===== config.mk =====
export PLATFORM = asap7
export DESIGN_NAME = alu_arbiter_seq
export DESIGN_NICKNAME = d
export VERILOG_FILES = /design/src/rtl/alu_arbiter_seq.sv
export SDC_FILE = /design/constraint.sdc
export NUM_CORES = 1
export LEC_CHECK = 0
export ABC_AREA = 1
export CELL_PAD_IN_SITES_DETAIL_PLACEMENT = 1
export CELL_PAD_IN_SITES_GLOBAL_PLACEMENT = 2
export CORE_MARGIN = 1.2
export CORE_UTILIZATION = 40
export CORNER = TC
export CTS_CLUSTER_DIAMETER = 25
export DETAILED_ROUTE_END_ITERATION = 10
export DONT_BUFFER_PORTS = 1
export GPL_TIMING_DRIVEN = 0
export PLACE_DENSITY = 0.9
export SLEW_MARGIN = 40
export SYNTH_ARGS = -nofsm -noshare
export SYNTH_HDL_FRONTEND = slang
export SYNTH_SLANG_ARGS = --single-unit

===== constraint.sdc =====
# times in ps, capacitances in fF
create_clock -name clock -period 310 [get_ports clock]
set_input_delay 77.5 -clock clock [delete_from_list [all_inputs] [get_ports clock]]
set_output_delay 77.5 -clock clock [all_outputs]
set_load 0.5 [all_outputs]

===== src/rtl/alu_arbiter_seq.sv =====
// Two-port round-robin front end sharing one small ALU; operands are latched on accept,
// the op runs for EXEC_CYCLES cycles, and the 8-bit result is held until the consumer takes it.
module alu_arbiter_seq #(
   parameter int EXEC_CYCLES = 2
) (
   input  logic       clock,
   input  logic       resetn,
   input  logic       req0_valid,
   input  logic [2:0] req0_op,
   input  logic [3:0] req0_a,
   input  logic [3:0] req0_b,
   output logic       req0_ready,
   input  logic       req1_valid,
   input  logic [2:0] req1_op,
   input  logic [3:0] req1_a,
   input  logic [3:0] req1_b,
   output logic       req1_ready,
   output logic       res_valid,
   output logic [7:0] res_data,
   output logic       res_id,
   input  logic       res_ready,
   output logic       busy
);

   typedef enum logic [1:0] {IDLE, EXEC, DONE} state_t;

   localparam logic [3:0] CNT_LOAD = 4'(EXEC_CYCLES - 1);

   state_t     state, state_nxt;
   logic [3:0] cnt;
   logic       ptr;
   logic [2:0] op_q;
   logic [3:0] a_q, b_q;
   logic       id_q;
   logic       grant_any, grant_id;
   logic       accept;

   function automatic logic [7:0] alu(input logic [2:0] op, input logic [3:0] a, input logic [3:0] b);
      logic [4:0] sum;
      sum = {1'b0, a} + {1'b0, b};
      case (op)
         3'b000:  alu = {3'b000, {1'b0, a} + 5'd1};
         3'b001,
         3'b010:  alu = {3'b000, sum};
         3'b011:  alu = {a ^ b, a | b};
         3'b100:  alu = {7'b0, |{a, b}};
         3'b101:  alu = {a, b};
         default: alu = 8'h00;
      endcase
   endfunction

   // Pointer port wins ties; the other port is taken only when the pointer port is idle.
   always_comb begin
      grant_any = 1'b0;
      grant_id  = 1'b0;
      if (ptr ? req1_valid : req0_valid) begin
         grant_any = 1'b1;
         grant_id  = ptr;
      end else if (ptr ? req0_valid : req1_valid) begin
         grant_any = 1'b1;
         grant_id  = ~ptr;
      end
   end

   assign accept     = (state == IDLE) && grant_any;
   // Gated by resetn so neither ready can fire while reset is held.
   assign req0_ready = resetn && accept && !grant_id;
   assign req1_ready = resetn && accept &&  grant_id;
   assign busy       = (state != IDLE);

   always_comb begin
      state_nxt = state;
      case (state)
         IDLE:    if (accept) state_nxt = EXEC;
         EXEC:    if (cnt == 4'd0) state_nxt = DONE;
         DONE:    if (res_ready) state_nxt = IDLE;
         default: state_nxt = IDLE;
      endcase
   end

   always_ff @(posedge clock or negedge resetn) begin
      if (!resetn) begin
         state     <= IDLE;
         cnt       <= 4'd0;
         ptr       <= 1'b0;
         op_q      <= 3'b000;
         a_q       <= 4'd0;
         b_q       <= 4'd0;
         id_q      <= 1'b0;
         res_valid <= 1'b0;
         res_data  <= 8'h00;
         res_id    <= 1'b0;
      end else begin
         state <= state_nxt;
         case (state)
            IDLE: if (accept) begin
               op_q <= grant_id ? req1_op : req0_op;
               a_q  <= grant_id ? req1_a  : req0_a;
               b_q  <= grant_id ? req1_b  : req0_b;
               id_q <= grant_id;
               cnt  <= CNT_LOAD;
               ptr  <= ~grant_id;
            end
            EXEC: if (cnt == 4'd0) begin
               res_data  <= alu(op_q, a_q, b_q);
               res_id    <= id_q;
               res_valid <= 1'b1;
            end else begin
               cnt <= cnt - 4'd1;
            end
            DONE: if (res_ready) res_valid <= 1'b0;
            default: ;
         endcase
      end
   end

endmodule


**After elaboration in Yosys (flattened, before gate mapping)**

Index checks and enable logic that the tools add are counted.

- Input bits: 27
- Logic and storage cells: 66
- Output and inout bits: 13
- Register bits after elaboration: 29

- Add/subtract/negate cells: 3
- Reductions and logical operators: 18
- Equal/unequal tests: 11
- Muxes and demuxes: 20
- Bitwise gates (word level): 4

Operators by type and width:

| operator | count |
|---|---|
| case mux 8 bit (5 select lines) | 1 |
| two-way mux 4 bit | 4 |
| AND reduction 3 bit | 3 |
| two-way mux 1 bit | 8 |
| inequality test 2 bit, second input constant | 4 |
| case mux 4 bit (2 select lines) | 1 |
| OR reduction 8 bit | 1 |
| == test 3 x 2 -> 1 bit, second input constant | 2 |
| == test 3 bit, second input constant | 2 |
| two-way mux 2 bit | 3 |
| case mux 2 bit (3 select lines) | 1 |
| nonzero test 2 bit | 3 |
| adder 4 x 1 -> 5 bit, second input constant | 1 |
| adder 4 x 4 -> 5 bit | 1 |
| logical AND 1 bit | 4 |
| logical NOT 4 bit | 1 |
| bitwise OR 4 bit | 1 |
| AND reduction 2 bit | 2 |
| subtractor 4 x 1 -> 4 bit, second input constant | 1 |
| XOR 4 bit | 1 |
| == test 3 x 1 -> 1 bit, second input constant | 1 |
| logical NOT 3 bit | 1 |
| two-way mux 3 bit | 1 |
| == test 2 x 1 -> 1 bit, second input constant | 1 |
| 6 further kinds | 7 |

**Logic depth before layout (Yosys ltp)**

Gate-level depths: netlist of the first run.

- Word-level depth: 6
- Mapped depth: 8
- Depth with buffers taken out: 8

**Worst setup path after synthesis of the first run**

OpenSTA, ideal clock, no wires.

- Kind: register to register
- From: register op_q[1]
- To: register res_data[4]
- Library setup time: 22.5 ps
- Cell stages (with the launch flop): 8
- Arrival: 263.5 ps
- Data required time: 287.5 ps
- Clock period less this slack: 286.0 ps
- Path buffers: 0
- Setup slack: 24.0 ps
- Path through: DFFASRHQNx1 -> OAI21x1 -> NOR2x2 -> AND2x2 -> NOR2x1 -> AOI21x1 -> OR4x1 -> AOI21x1

- Longest elaborated chain between the ends: 3
- Elaborated cells on any way between the ends: 8
- Classes of those cells: eq/ne (5); mux (1); reduce/logical (2)

RTL lines:

| item | line | source |
|---|---|---|
| from (decl) | 32 | `logic [2:0] op_q;` |
| from (signal assigned) | 97 | `op_q <= grant_id ? req1_op : req0_op;` |
| == test 3 x 1 -> 1 bit or == test 3 x 2 -> 1 bit (tied branches) | 41 | `case (op)` |
| OR reduction 2 bit | 41 |  |
| case mux 8 bit (5 select lines) (*) | 41 |  |
| to (signal assigned) | 105 | `res_data <= alu(op_q, a_q, b_q);` |
| to (decl) | 19 | `output logic [7:0] res_data,` |

Mark *: on every way between the ends. The rest lies on a longest branch, timed or not.
A chain may end at the register's enable or synchronous reset.

**Worst setup path after layout of the first run**

- From: register state[1]
- To: output req1_ready

- Longest elaborated chain between the ends: 4

RTL lines:

| item | line | source |
|---|---|---|
| from (decl) | 29 | `state_t state, state_nxt;` |
| from (signal assigned) | 94 | `state <= state_nxt;` |
| logical NOT 2 bit | 65 | `assign accept = (state == IDLE) && grant_any;` |
| logical AND 1 bit | 65 |  |
| logical AND 1 bit (2 in a row) | 68 | `assign req1_ready = resetn && accept && grant_id;` |
| to (decl) | 17 | `output logic req1_ready,` |

No other way between the ends.

==> out/summary.log, run 1 <==
qor: detailed_routing.route.detailed.drc 0
qor: floorplanning.rows 29
qor: timing.grt_setup_unrepaired true
qor: timing.whs 16.2 ps
qor: synthesis.synth_top_area_cell DFFASRHQNx1_ASAP7_75t_R
qor: final_layout.fill_cells 439
qor: global_route.grt_util_all_layers 6.12%
qor: synthesis.netlist_area 25.8 µm²
qor: timing.fmaxAchievable 3260 MHz
qor: cts.cts.htree.levels 2
qor: detailed_routing.first_pass_iters 6
qor: detailed_routing.routed_wl 528 µm
qor: final_layout.drive_gt1_share 17.1%
qor: final_layout.mostFrequentLayoutCells 37 x INVx1_ASAP7_75t_R, 29 x DFFASRHQNx1_ASAP7_75t_R, 29 x TIEHIx1_ASAP7_75t_R, 25 x NOR2x1_ASAP7_75t_R, 15 x AO21x1_ASAP7_75t_R
qor: cts.clkLatencyLatePin 50 ps
qor: synthesis.synth_seq_cells 29
qor: power.worst_vdd_rail_ir_drop 3.28 mV
qor: global_route.grt-ovfl-total 0
qor: place.dp_hpwl 406 µm
qor: detailed_routing.num_vias 1822
qor: synthesis.yosys-top-cells-area DFFASRHQNx1_ASAP7_75t_R 43%, NOR2x1_ASAP7_75t_R 8.8%, INVx1_ASAP7_75t_R 6.3%
qor: cts.cts-root-to-sink-buffers 2
qor: synthesis.register_area_share_after_synthesis 42.6%
qor: setup_path.endpoint_kind output pin
qor: timing.final_hold_viol_count 0
qor: cts.cts_tree done
qor: place.dp_worst_setup_slack -0.674 ps
qor: floorplanning.start_util 41.3%
qor: timing.period_minus_slack 307 ps
qor: detailed_routing.m4_wirelength 53 µm
qor: synthesis.ys.warnings.count 1
qor: detailed_routing.m3_wirelength 242 µm
qor: final_layout.nNetsFinal 261
qor: global_route.grt_max_degree 30
qor: detailed_routing.vias_per_cell 6.24
qor: detailed_routing.wl_m2 207 µm
qor: cts.ctsRootBufferMaster BUFx2_ASAP7_75t_R
qor: floorplanning.die_w 10.4 µm
qor: final_layout.post_layout_nonfiller_instances 292
qor: final_layout.antenna-diode-count 0
qor: timing.finalSetupViolations 0
qor: place.gp_routability_congestion 0.521
qor: min_path.hp_class input port to register
qor: final_layout.layout.cells.most_common INVx1_ASAP7_75t_R
qor: detailed_routing.first_iteration_detailed_routing_drc_count 37
qor: setup_path.slowest_delay 75 ps
qor: floorplanning.core 62.6 µm²
qor: floorplanning.dieArea 109 µm²
qor: final_layout.fin_area 29.7 µm²
qor: floorplanning.vertical_die_dimension 10.4 µm
qor: final_layout.area.growth.synth_to_final 15.1%
qor: cts.cts.reportedPaths.clkPinSlew 27 ps
qor: global_route.grt_first_pass_wirelength 857 µm
qor: setup_path.path_max_fanout 13
qor: final_layout.final_util 47.5%
qor: global_route.first_global_vias 1814
qor: place.placement.cell_area 28.8 µm²
qor: power.pwr_density_cell 24500 nW/µm²
qor: status.run_status complete, no violations
qor: cts.clock_sinks 29
qor: setup_path.path_cells NAND2x2 > NOR2x1 > AND2x2
qor: job.timing.max_cap.violations 0
qor: synthesis.syn_inst 197
qor: detailed_routing.ant_nets 0
qor: timing.worstMarginPinSlew 131 ps
qor: place.dp.cells 283
qor: place.place.port_buffers 0
qor: timing.finalCritPeriodShare 99.1%
qor: synthesis.synthesis.area_per_instance 0.131 µm²
qor: setup_path.data_required_time_of_the_worst_path 233 ps
qor: timing.finalClockSkew 3.66 ps
qor: setup_path.critPathArrivalTime 230 ps
qor: synthesis.synthDominantCellAreaShare 42.6%
qor: cts.number_of_buffers_inserted_during_clock_tree_synthesis 5
qor: setup_path.worstSetupPathType register to output pin
qor: timing.slew_viol_final 0
qor: detailed_routing.detail_route.wl_per_cell 1.81 µm
qor: power.p_leak 17.1 nW
qor: timing.slew_limit_headroom 58.9%
qor: timing.fin_ws 2.78 ps
qor: floorplanning.io_pins 40
qor: final_layout.layout.area.seq 11.0 µm²
qor: setup_path.cpMaxStageDelayCell DFFASRHQNx1_ASAP7_75t_R
qor: setup_path.worst_setup_path_start_kind register
qor: synthesis.synthDistinctLibCells 27
qor: final_layout.multi_input_comb_area 12.8 µm²
## worst max-delay path, delay by kind of cell (launching register included)
family        cells  cell delay [ps]
simple gates      3              102
flops             1               75
## what timing repair did
item | CTS | global route
hold buffers | 1 | 0
pin swaps | 2 | 1
setup buffers | 2 | 0
gates resized for setup | 4 | 1
endpoints found under the setup margin | 4 | 2
endpoints found under the hold margin | 29 | 0
## registers in the layout, indices dropped and copies added, names as in the netlist
register and cells:
res_data 8, a_q 4, b_q 4, cnt 4
op_q 3, state 2, id_q 1, ptr 1
res_id 1, res_valid 1
## stage by stage
stage                     total power [mW]  TNS, ps
after floorplan                      0.606        0
after global placement               0.647        0
after detailed placement             0.653   -0.674
after CTS                            0.733        0
after global routing                 0.766    -9.42
final                                0.730        0
## cell type report
cell class,instances,share of cell area (%)
multi-input cells,123,43.2
flip-flops and latches,29,37.0
plain buffers,3,0.981
tie cells,29,4.27
repair buffers,3,0.834
well taps,58,5.69
clock buffers,7,2.06
inverters,40,6.03
## cells by family after synthesis
family | synth area share (%)
AND/OR/NAND/NOR | 23.4
AO/OA/AOI/OAI | 25.2
buffers and inverters | 8.07
flip-flops | 42.6
XOR/XNOR | 0.677
other | 0.169
## report_power, final
group          internal, mW  switching, mW  leakage (nW)  total [mW]
clock network        0.0303         0.0371         0.648      0.0674
registers             0.189         0.0584          5.03       0.247
logic                 0.179          0.236          11.4       0.415
total                 0.398          0.332          17.1       0.730
## synthesized netlist by cell type, drive strengths merged
library cell,instances
INV,40
DFFASRHQN,29
NOR2,27
AO21,16
AND2,12
AO221,11
AOI21,10
NAND2,10
OAI21,7
OR3,7
AND3,6
BUF,4
OA211,3
OA22,3
AND4,2
AOI22,2
AO32,1
AOI221,1
NOR3,1
OA21,1
OR2,1
OR4,1
TIEHI,1
XOR2,1
## per-layer routing
metal,track usage [%],vias to the layer above,share of wire (%)
M1,-,696,-
M4,2.94,23,10
M2,13.2,1014,39
M3,11.7,89,46
M5,2.17,0,4.5
M6,0,0,0
M7,0,-,0
## worst paths after layout
kind	start	endpoint	slack (ps)	cells past startpoint
worst max-delay path	state[1]$_DFFE_PN0P_	req1_ready	3	3
worst min-delay path	res_ready	state[1]$_DFFE_PN0P_	16	1
worst max register to register	op_q[1]$_DFFE_PN0P_	res_data[4]$_DFFE_PN0P_	18	7
worst min register to register	cnt[3]$_DFFE_PN0P_	cnt[3]$_DFFE_PN0P_	54	1
max in group asynchronous	resetn	a_q[1]$_DFFE_PN0P_	233	1
min in group asynchronous	resetn	res_data[4]$_DFFE_PN0P_	47	1
Power figures use the tool's default switching activity.
==> inputs of run 2 (changes only) <==
Settings changed: PLACE_DENSITY 0.9 to not set, PLACE_DENSITY_LB_ADDON set to 0.1, TNS_END_PERCENT set to 50.
==> out/summary.log, run 2 (synthesis gave the netlist of run 1 again) <==
qor: status.run_status complete, no violations
qor: floorplanning.vertical_die_dimension 10.4 µm [unchanged]
qor: timing.slew_limit_headroom 60.0% [+1.0 points]
qor: timing.finalClockSkew 4.65 ps [+0.993 ps]
qor: timing.fmaxAchievable 3270 MHz [+0.51%]
qor: timing.slew_viol_final 0 [unchanged]
qor: floorplanning.dieArea 109 µm² [unchanged]
qor: cts.cts.reportedPaths.clkPinSlew 30 ps [+3 ps]
qor: setup_path.r2r_start op_q[1]$_DFFE_PN0P_
qor: final_layout.layout.cells.most_common INVx1_ASAP7_75t_R
qor: final_layout.final_util 47.9% [+0.35 points]
qor: final_layout.fill_cells 423 [-3.6%]
qor: detailed_routing.routed_wl 543 µm [+2.8%]
qor: global_route.grt-ovfl-total 0 [unchanged]
qor: timing.period_minus_slack 306 ps [-1.55 ps]
qor: cts.number_of_buffers_inserted_during_clock_tree_synthesis 5 [unchanged]
qor: power.power.share.combinational 56.9% [about the same]
qor: detailed_routing.detail_route.wl_per_cell 1.83 µm [+1.5%]
qor: setup_path.worstSetupStartpoint state[1]$_DFFE_PN0P_
qor: cts.cts_tree done
qor: power.seq_power_share 33.5% [-0.4 points]
qor: detailed_routing.num_vias 1834 [+0.66%]
qor: timing.final.setup.tns 0 ps [unchanged]
qor: final_layout.antenna-diode-count 0 [unchanged]
qor: final_layout.drive_gt1_share 17.6% [+0.55 points]
qor: final_layout.mostFrequentLayoutCells 37 x INVx1_ASAP7_75t_R, 29 x DFFASRHQNx1_ASAP7_75t_R, 29 x TIEHIx1_ASAP7_75t_R, 26 x NOR2x1_ASAP7_75t_R, 15 x AO21x1_ASAP7_75t_R
qor: cts.cts.htree.levels 2 [unchanged]
qor: floorplanning.rows 29 [unchanged]
qor: detailed_routing.m3_wirelength 257 µm [+6.2%]
qor: job.timing.max_cap.violations 0 [unchanged]
qor: timing.finalSetupViolations 0 [unchanged]
qor: detailed_routing.ant_nets 0 [unchanged]
qor: setup_path.worst_setup_path_start_kind register
qor: power.pwr_density_cell 24600 nW/µm² [+0.27%]
qor: power.p_leak 17.5 nW [+2.4%]
qor: final_layout.number_of_flip_flops_under_the_largest_register_name 8 [unchanged]
qor: power.total_power 0.737 mW [+1.0%]
qor: timing.grt_setup_unrepaired true
qor: timing.final_hold_viol_count 0 [unchanged]
qor: power.clkPwrFrac 9.6% [+0.4 points]
qor: floorplanning.die_w 10.4 µm [unchanged]
qor: power.power_switching 0.336 mW [+1.3%]
qor: timing.finalCritPeriodShare 98.6% [-0.50 points]
qor: timing.whs 14.5 ps [-1.72 ps]
qor: cts.cts-root-to-sink-buffers 2 [unchanged]
qor: global_route.globalRoute.busiestLayer M2
qor: cts.clock_sinks 29 [unchanged]
qor: detailed_routing.m4_wirelength 62 µm [+17%]
qor: place.gp_routability_congestion 0.517 [-0.84%]
qor: place.dp_hpwl 431 µm [+6.2%]
qor: power.worst_vdd_rail_ir_drop 3.54 mV [+7.8%]
qor: detailed_routing.wl_m2 206 µm [-0.48%]
qor: timing.worstMarginPinSlew 128 ps [-3.36 ps]
qor: global_route.grt_max_degree 30 [unchanged]
qor: detailed_routing.route.detailed.drc 0 [unchanged]
qor: min_path.hp_class input port to register
qor: cts.clkLatencyLatePin 51 ps [about the same]
qor: place.place.port_buffers 0 [unchanged]
qor: detailed_routing.first_iteration_detailed_routing_drc_count 46 [+24%]
qor: place.placement.cell_area 28.8 µm² [unchanged]
qor: detailed_routing.first_pass_iters 4 [-2]
qor: setup_path.critPathArrivalTime 228 ps [-2 ps]
qor: global_route.first_global_vias 1849 [+1.9%]
qor: global_route.groute.layer.m2.usage 13.3% [+0.080 points]
qor: global_route.grt_util_all_layers 6.31% [+0.19 points]
qor: final_layout.nNetsFinal 264 [+1.1%]
qor: setup_path.endpoint_kind output pin
qor: global_route.m4_track_utilization_from_global_routing 3.60% [+0.66 points]
qor: floorplanning.start_util 41.3% [unchanged]
qor: floorplanning.core 62.6 µm² [unchanged]
qor: min_path.hp-start res_ready
qor: global_route.grt_first_pass_wirelength 883 µm [+3.0%]
qor: setup_path.path_max_fanout 10 [-3]
qor: final_layout.area.growth.synth_to_final 15.9%
qor: setup_path.worstSetupPathType register to output pin
qor: power.power_switching_share 45.6% [+0.15 points]
qor: cts.ctsRootBufferMaster BUFx2_ASAP7_75t_R
qor: power.internal_power 0.401 mW [+0.73%]
qor: final_layout.largest-register res_data
qor: floorplanning.io_pins 40 [unchanged]
qor: global_route.m3_usage 12.1% [+0.45 points]
qor: final_layout.fin_area 29.9 µm² [+0.74%]
qor: detailed_routing.vias_per_cell 6.20 [-0.70%]
qor: setup_path.data_required_time_of_the_worst_path 233 ps [about the same]
run 2: cell count changes in the layout (fill, tap and decap cells not counted), sizes merged:
cell / previous run / this run
INV: 40 / 41
BUF: 13 / 16
run 2: metal layers:
metal | part of all wire, % | vias to the layer above
M6 | 0 | 0
M5 | 3.1 | 0
M7 | 0 | -
M3 | 47 | 94
M4 | 11 | 20
M2 | 38 | 1016
M1 | - | 704
run 2: path summary, 6_finish.rpt:
| kind | to | slack, ps | depth (start not counted) |
|---|---|---|---|
| worst min-delay path | state[1]$_DFFE_PN0P_ | 14 | 1 |
| worst max-delay path | req0_ready | 4 | 4 |
| min in group asynchronous | state[1]$_DFFE_PN0P_ | 43 | 1 |
| max in group asynchronous | b_q[3]$_DFFE_PN0P_ | 235 | 1 |
| worst min register to register | cnt[3]$_DFFE_PN0P_ | 55 | 1 |
| worst max register to register | res_data[4]$_DFFE_PN0P_ | 15 | 7 |
run 2: worst max-delay path: stages (launching register included):
cell	delay (ps)
DFFASRHQNx1_ASAP7_75t_R	70
NAND2x1_ASAP7_75t_R	30
NOR2x1_ASAP7_75t_R	19
BUFx3_ASAP7_75t_R	33
AND3x1_ASAP7_75t_R	24
run 2: stage by stage:
step	cells	setup slack, ps
detailed placement	283	-4.51
CTS	295	-6.38
floorplan	225	24.0
global placement	283	2.52
finish	296	4.33
global route	296	-10.3
run 2: layout make-up:
| cell class | count | area [µm²] | share of cell area (%) |
|---|---|---|---|
| Tap cell | 58 | 1.69 | 5.65 |
| Inverter | 40 | 1.79 | 5.99 |
| Clock buffer | 7 | 0.612 | 2.04 |
| Clock inverter | 1 | 0.0729 | 0.243 |
| Buffer | 4 | 0.321 | 1.07 |
| Multi-Input combinational cell | 123 | 12.8 | 42.6 |
| Timing Repair Buffer | 5 | 0.423 | 1.41 |
| Sequential cell | 29 | 11.0 | 36.7 |
| Tie cell | 29 | 1.27 | 4.24 |
run 2: timing repair:
| item | in CTS | in global routing |
|---|---|---|
| setup endpoints to repair | 5 | 6 |
| hold buffers | 1 | 0 |
| hold endpoints to repair | 29 | 0 |
| setup buffers | 3 | 1 |
| resized for setup | 2 | 1 |
| pin swaps | 3 | 1 |
run 2: power by group through the flow:
stage	clock, mW	sequential (mW)	combinational (mW)
3_3_place_gp	0	0.251	0.394
2_1_floorplan	0	0.243	0.363
5_1_grt	0.0761	0.252	0.446
3_5_place_dp	0	0.254	0.403
4_1_cts	0.0719	0.248	0.418
6_report	0.0705	0.247	0.420
==> inputs of run 3 (changes only) <==
Clock period 310 ps to 350 ps, I/O delays scaled along.
==> out/summary.log, run 3 (synthesis gave the netlist of run 1 again) <==
qor: global_route.grt-ovfl-total 0 [unchanged]
qor: setup_path.cpMaxStageDelayCell DFFASRHQNx1_ASAP7_75t_R
qor: power.internal_power 0.349 mW [-13%]
qor: timing.slew_viol_final 0 [unchanged]
qor: final_layout.fill_cells 427 [+0.95%]
qor: timing.finalSetupViolations 0 [unchanged]
qor: cts.number_of_buffers_inserted_during_clock_tree_synthesis 5 [unchanged]
qor: cts.cts.htree.levels 2 [unchanged]
qor: setup_path.setup.worst_path.end req1_ready
qor: power.clkPwrFrac 9.8% [+0.2 points]
qor: status.run_status complete, no violations
qor: final_layout.area.growth.synth_to_final 14.6%
qor: timing.fmaxAchievable 3020 MHz
qor: global_route.grt_max_degree 32 [+6.7%]
qor: setup_path.path_max_fanout 10 [unchanged]
qor: power.p_leak 16.9 nW [-3.2%]
qor: timing.slew_limit_headroom 76.3% [+16 points]
qor: detailed_routing.route.detailed.drc 0 [unchanged]
qor: power.pwr_density_cell 21700 nW/µm² [-12%]
qor: setup_path.worstSetupPathType register to output pin
qor: global_route.grt_first_pass_wirelength 864 µm [-2.2%]
qor: timing.fin_ws 18.7 ps [+14.3 ps]
qor: setup_path.endpoint_kind output pin
qor: floorplanning.vertical_die_dimension 10.4 µm [unchanged]
qor: setup_path.rrSetupSlack 34 ps [+19 ps]
qor: power.worst_vdd_rail_ir_drop 3.16 mV [-11%]
qor: place.gp_routability_congestion 0.517 [unchanged]
qor: min_path.hp_class input port to async pin
qor: cts.cts_hold_buffers 0 [-1]
qor: detailed_routing.wl_m2 214 µm [+3.9%]
qor: cts.cts_tree done
qor: detailed_routing.routed_wl 530 µm [-2.4%]
qor: final_layout.nNetsFinal 260 [-1.5%]
qor: final_layout.layout.area.seq 11.0 µm² [unchanged]
qor: global_route.first_global_vias 1812 [-2.0%]
qor: final_layout.layout.cells.most_common INVx1_ASAP7_75t_R
qor: final_layout.largest-register res_data
qor: place.place.port_buffers 0 [unchanged]
qor: final_layout.multi_input_comb_area 12.8 µm² [unchanged]
qor: timing.whs 7.94 ps [-6.55 ps]
qor: setup_path.data_required_time_of_the_worst_path 263 ps [+30 ps]
qor: final_layout.fin_area 29.6 µm² [-1.2%]
qor: detailed_routing.m3_wirelength 243 µm [-5.4%]
qor: power.power_switching_share 45.8% [+0.16 points]
qor: detailed_routing.detail_route.wl_per_cell 1.82 µm [-1.1%]
qor: detailed_routing.first_iteration_detailed_routing_drc_count 53 [+15%]
qor: setup_path.worst_setup_path_start_kind register
qor: final_layout.number_of_flip_flops_under_the_largest_register_name 8 [unchanged]
qor: floorplanning.start_util 41.3% [unchanged]
qor: detailed_routing.ant_nets 0 [unchanged]
qor: detailed_routing.m4_wirelength 54 µm [-13%]
qor: place.placement.cell_area 28.8 µm² [unchanged]
qor: cts.cts.reportedPaths.clkPinSlew 30 ps [about the same]
qor: setup_path.path_cells NAND2x1 > NOR2x1 > BUFx2 > AND2x2
qor: final_layout.drive_gt1_share 16.7% [-0.98 points]
qor: floorplanning.dieArea 109 µm² [unchanged]
qor: detailed_routing.vias_per_cell 6.22 [+0.32%]
qor: timing.finalClockSkew 4.20 ps [-0.447 ps]
qor: floorplanning.rows 29 [unchanged]
qor: setup_path.worstSetupStartpoint state[1]$_DFFE_PN0P_
qor: cts.clock_sinks 29 [unchanged]
qor: timing.grt_setup_unrepaired false
qor: timing.finalCritPeriodShare 94.7%
qor: power.power.share.combinational 56.3% [-0.6 points]
qor: cts.cts-root-to-sink-buffers 2 [unchanged]
qor: floorplanning.io_pins 40 [unchanged]
qor: power.power_switching 0.294 mW [-12%]
qor: final_layout.antenna-diode-count 0 [unchanged]
qor: power.seq_power_share 34.0% [+0.5 points]
qor: cts.ctsRootBufferMaster BUFx2_ASAP7_75t_R
qor: timing.final.setup.tns 0 ps [unchanged]
qor: floorplanning.core 62.6 µm² [unchanged]
qor: place.dp_worst_setup_slack 35.5 ps [+40.0 ps]
qor: setup_path.r2r_start op_q[1]$_DFFE_PN0P_
qor: detailed_routing.first_pass_iters 3 [-1]
qor: detailed_routing.num_vias 1815 [-1.0%]
qor: timing.period_minus_slack 331 ps
qor: global_route.grt_util_all_layers 6.16% [-0.15 points]
qor: final_layout.mostFrequentLayoutCells 37 x INVx1_ASAP7_75t_R, 29 x DFFASRHQNx1_ASAP7_75t_R, 29 x TIEHIx1_ASAP7_75t_R, 25 x NOR2x1_ASAP7_75t_R, 15 x AO21x1_ASAP7_75t_R
qor: place.dp_hpwl 431 µm [unchanged]
qor: setup_path.terminus_of_the_critical_flop_to_flop_path res_data[4]$_DFFE_PN0P_
qor: setup_path.critPathArrivalTime 244 ps [+16 ps]
qor: timing.worstMarginPinSlew 76.0 ps [-52.1 ps]
qor: setup_path.slowest_delay 68 ps [about the same]
qor: cts.clkLatencyLatePin 51 ps [about the same]
qor: floorplanning.die_w 10.4 µm [unchanged]
qor: setup_path.rr_worst_depth 7 [unchanged]
qor: job.timing.max_cap.violations 0 [unchanged]
qor: timing.final_hold_viol_count 0 [unchanged]
[run 3: repair_timing]
item / 4_1_cts / 5_1_grt
resized for setup: 0 / 2
hold endpoints to repair: 0 / 0
endpoints found under the setup margin: 1 / 1
setup buffers: 1 / 0
cloned: 0 / 0
[run 3: critical path, delay by kind of cell (launching register included)]
family	cells	cell delay, ps
flops	1	68
buf+inv	1	35
simple gates	3	87
[run 3: worst min-delay path by stage]
stage / slack [ps] / start / to / depth (start not counted)
6_report: 8 / resetn / res_data[7]$_DFFE_PN0P_ / 0
5_1_grt: 3 / resetn / state[1]$_DFFE_PN0P_ / 0
4_1_cts: 7 / resetn / b_q[1]$_DFFE_PN0P_ / 0
3_5_place_dp: 56 / cnt[3]$_DFFE_PN0P_ / cnt[3]$_DFFE_PN0P_ / 1
3_3_place_gp: 55 / cnt[3]$_DFFE_PN0P_ / cnt[3]$_DFFE_PN0P_ / 1
2_1_floorplan: 53 / cnt[3]$_DFFE_PN0P_ / cnt[3]$_DFFE_PN0P_ / 1
[run 3: power groups by stage]
stage | logic [mW] | clock network [mW] | registers [mW]
after floorplan | 0.321 | 0 | 0.216
after global placement | 0.349 | 0 | 0.222
after detailed placement | 0.357 | 0 | 0.225
after CTS | 0.363 | 0.0636 | 0.220
after global routing | 0.385 | 0.0674 | 0.223
final | 0.362 | 0.0629 | 0.219
[run 3: routing by layer]
layer  part of all wire (%)  vias to the layer above  global-route usage [%]
M1                        -                      696                       -
M2                       40                     1026                    13.1
M3                       46                       73                    11.6
M4                       10                       20                    3.60
M5                      3.4                        0                    1.98
M6                        0                        0                       0
M7                        0                        -                       0
[run 3: through the flow]
step | total power [mW] | utilization [%] | instances
5_1_grt | 0.676 | 47.3 | 292
4_1_cts | 0.646 | 47.2 | 292
3_3_place_gp | 0.571 | 45.9 | 283
2_1_floorplan | 0.537 | - | 225
6_report | 0.644 | 47.3 | 292
3_5_place_dp | 0.582 | 45.9 | 283
[run 3: cell type report]
| class | instances | share of cell area (%) |
|---|---|---|
| Tap cell | 58 | 5.71 |
| Multi-Input combinational cell | 123 | 43.2 |
| Buffer | 4 | 1.03 |
| Sequential cell | 29 | 37.1 |
| Inverter | 40 | 6.06 |
| Tie cell | 29 | 4.29 |
| Clock inverter | 1 | 0.246 |
| Timing Repair Buffer | 1 | 0.296 |
| Clock buffer | 7 | 2.07 |
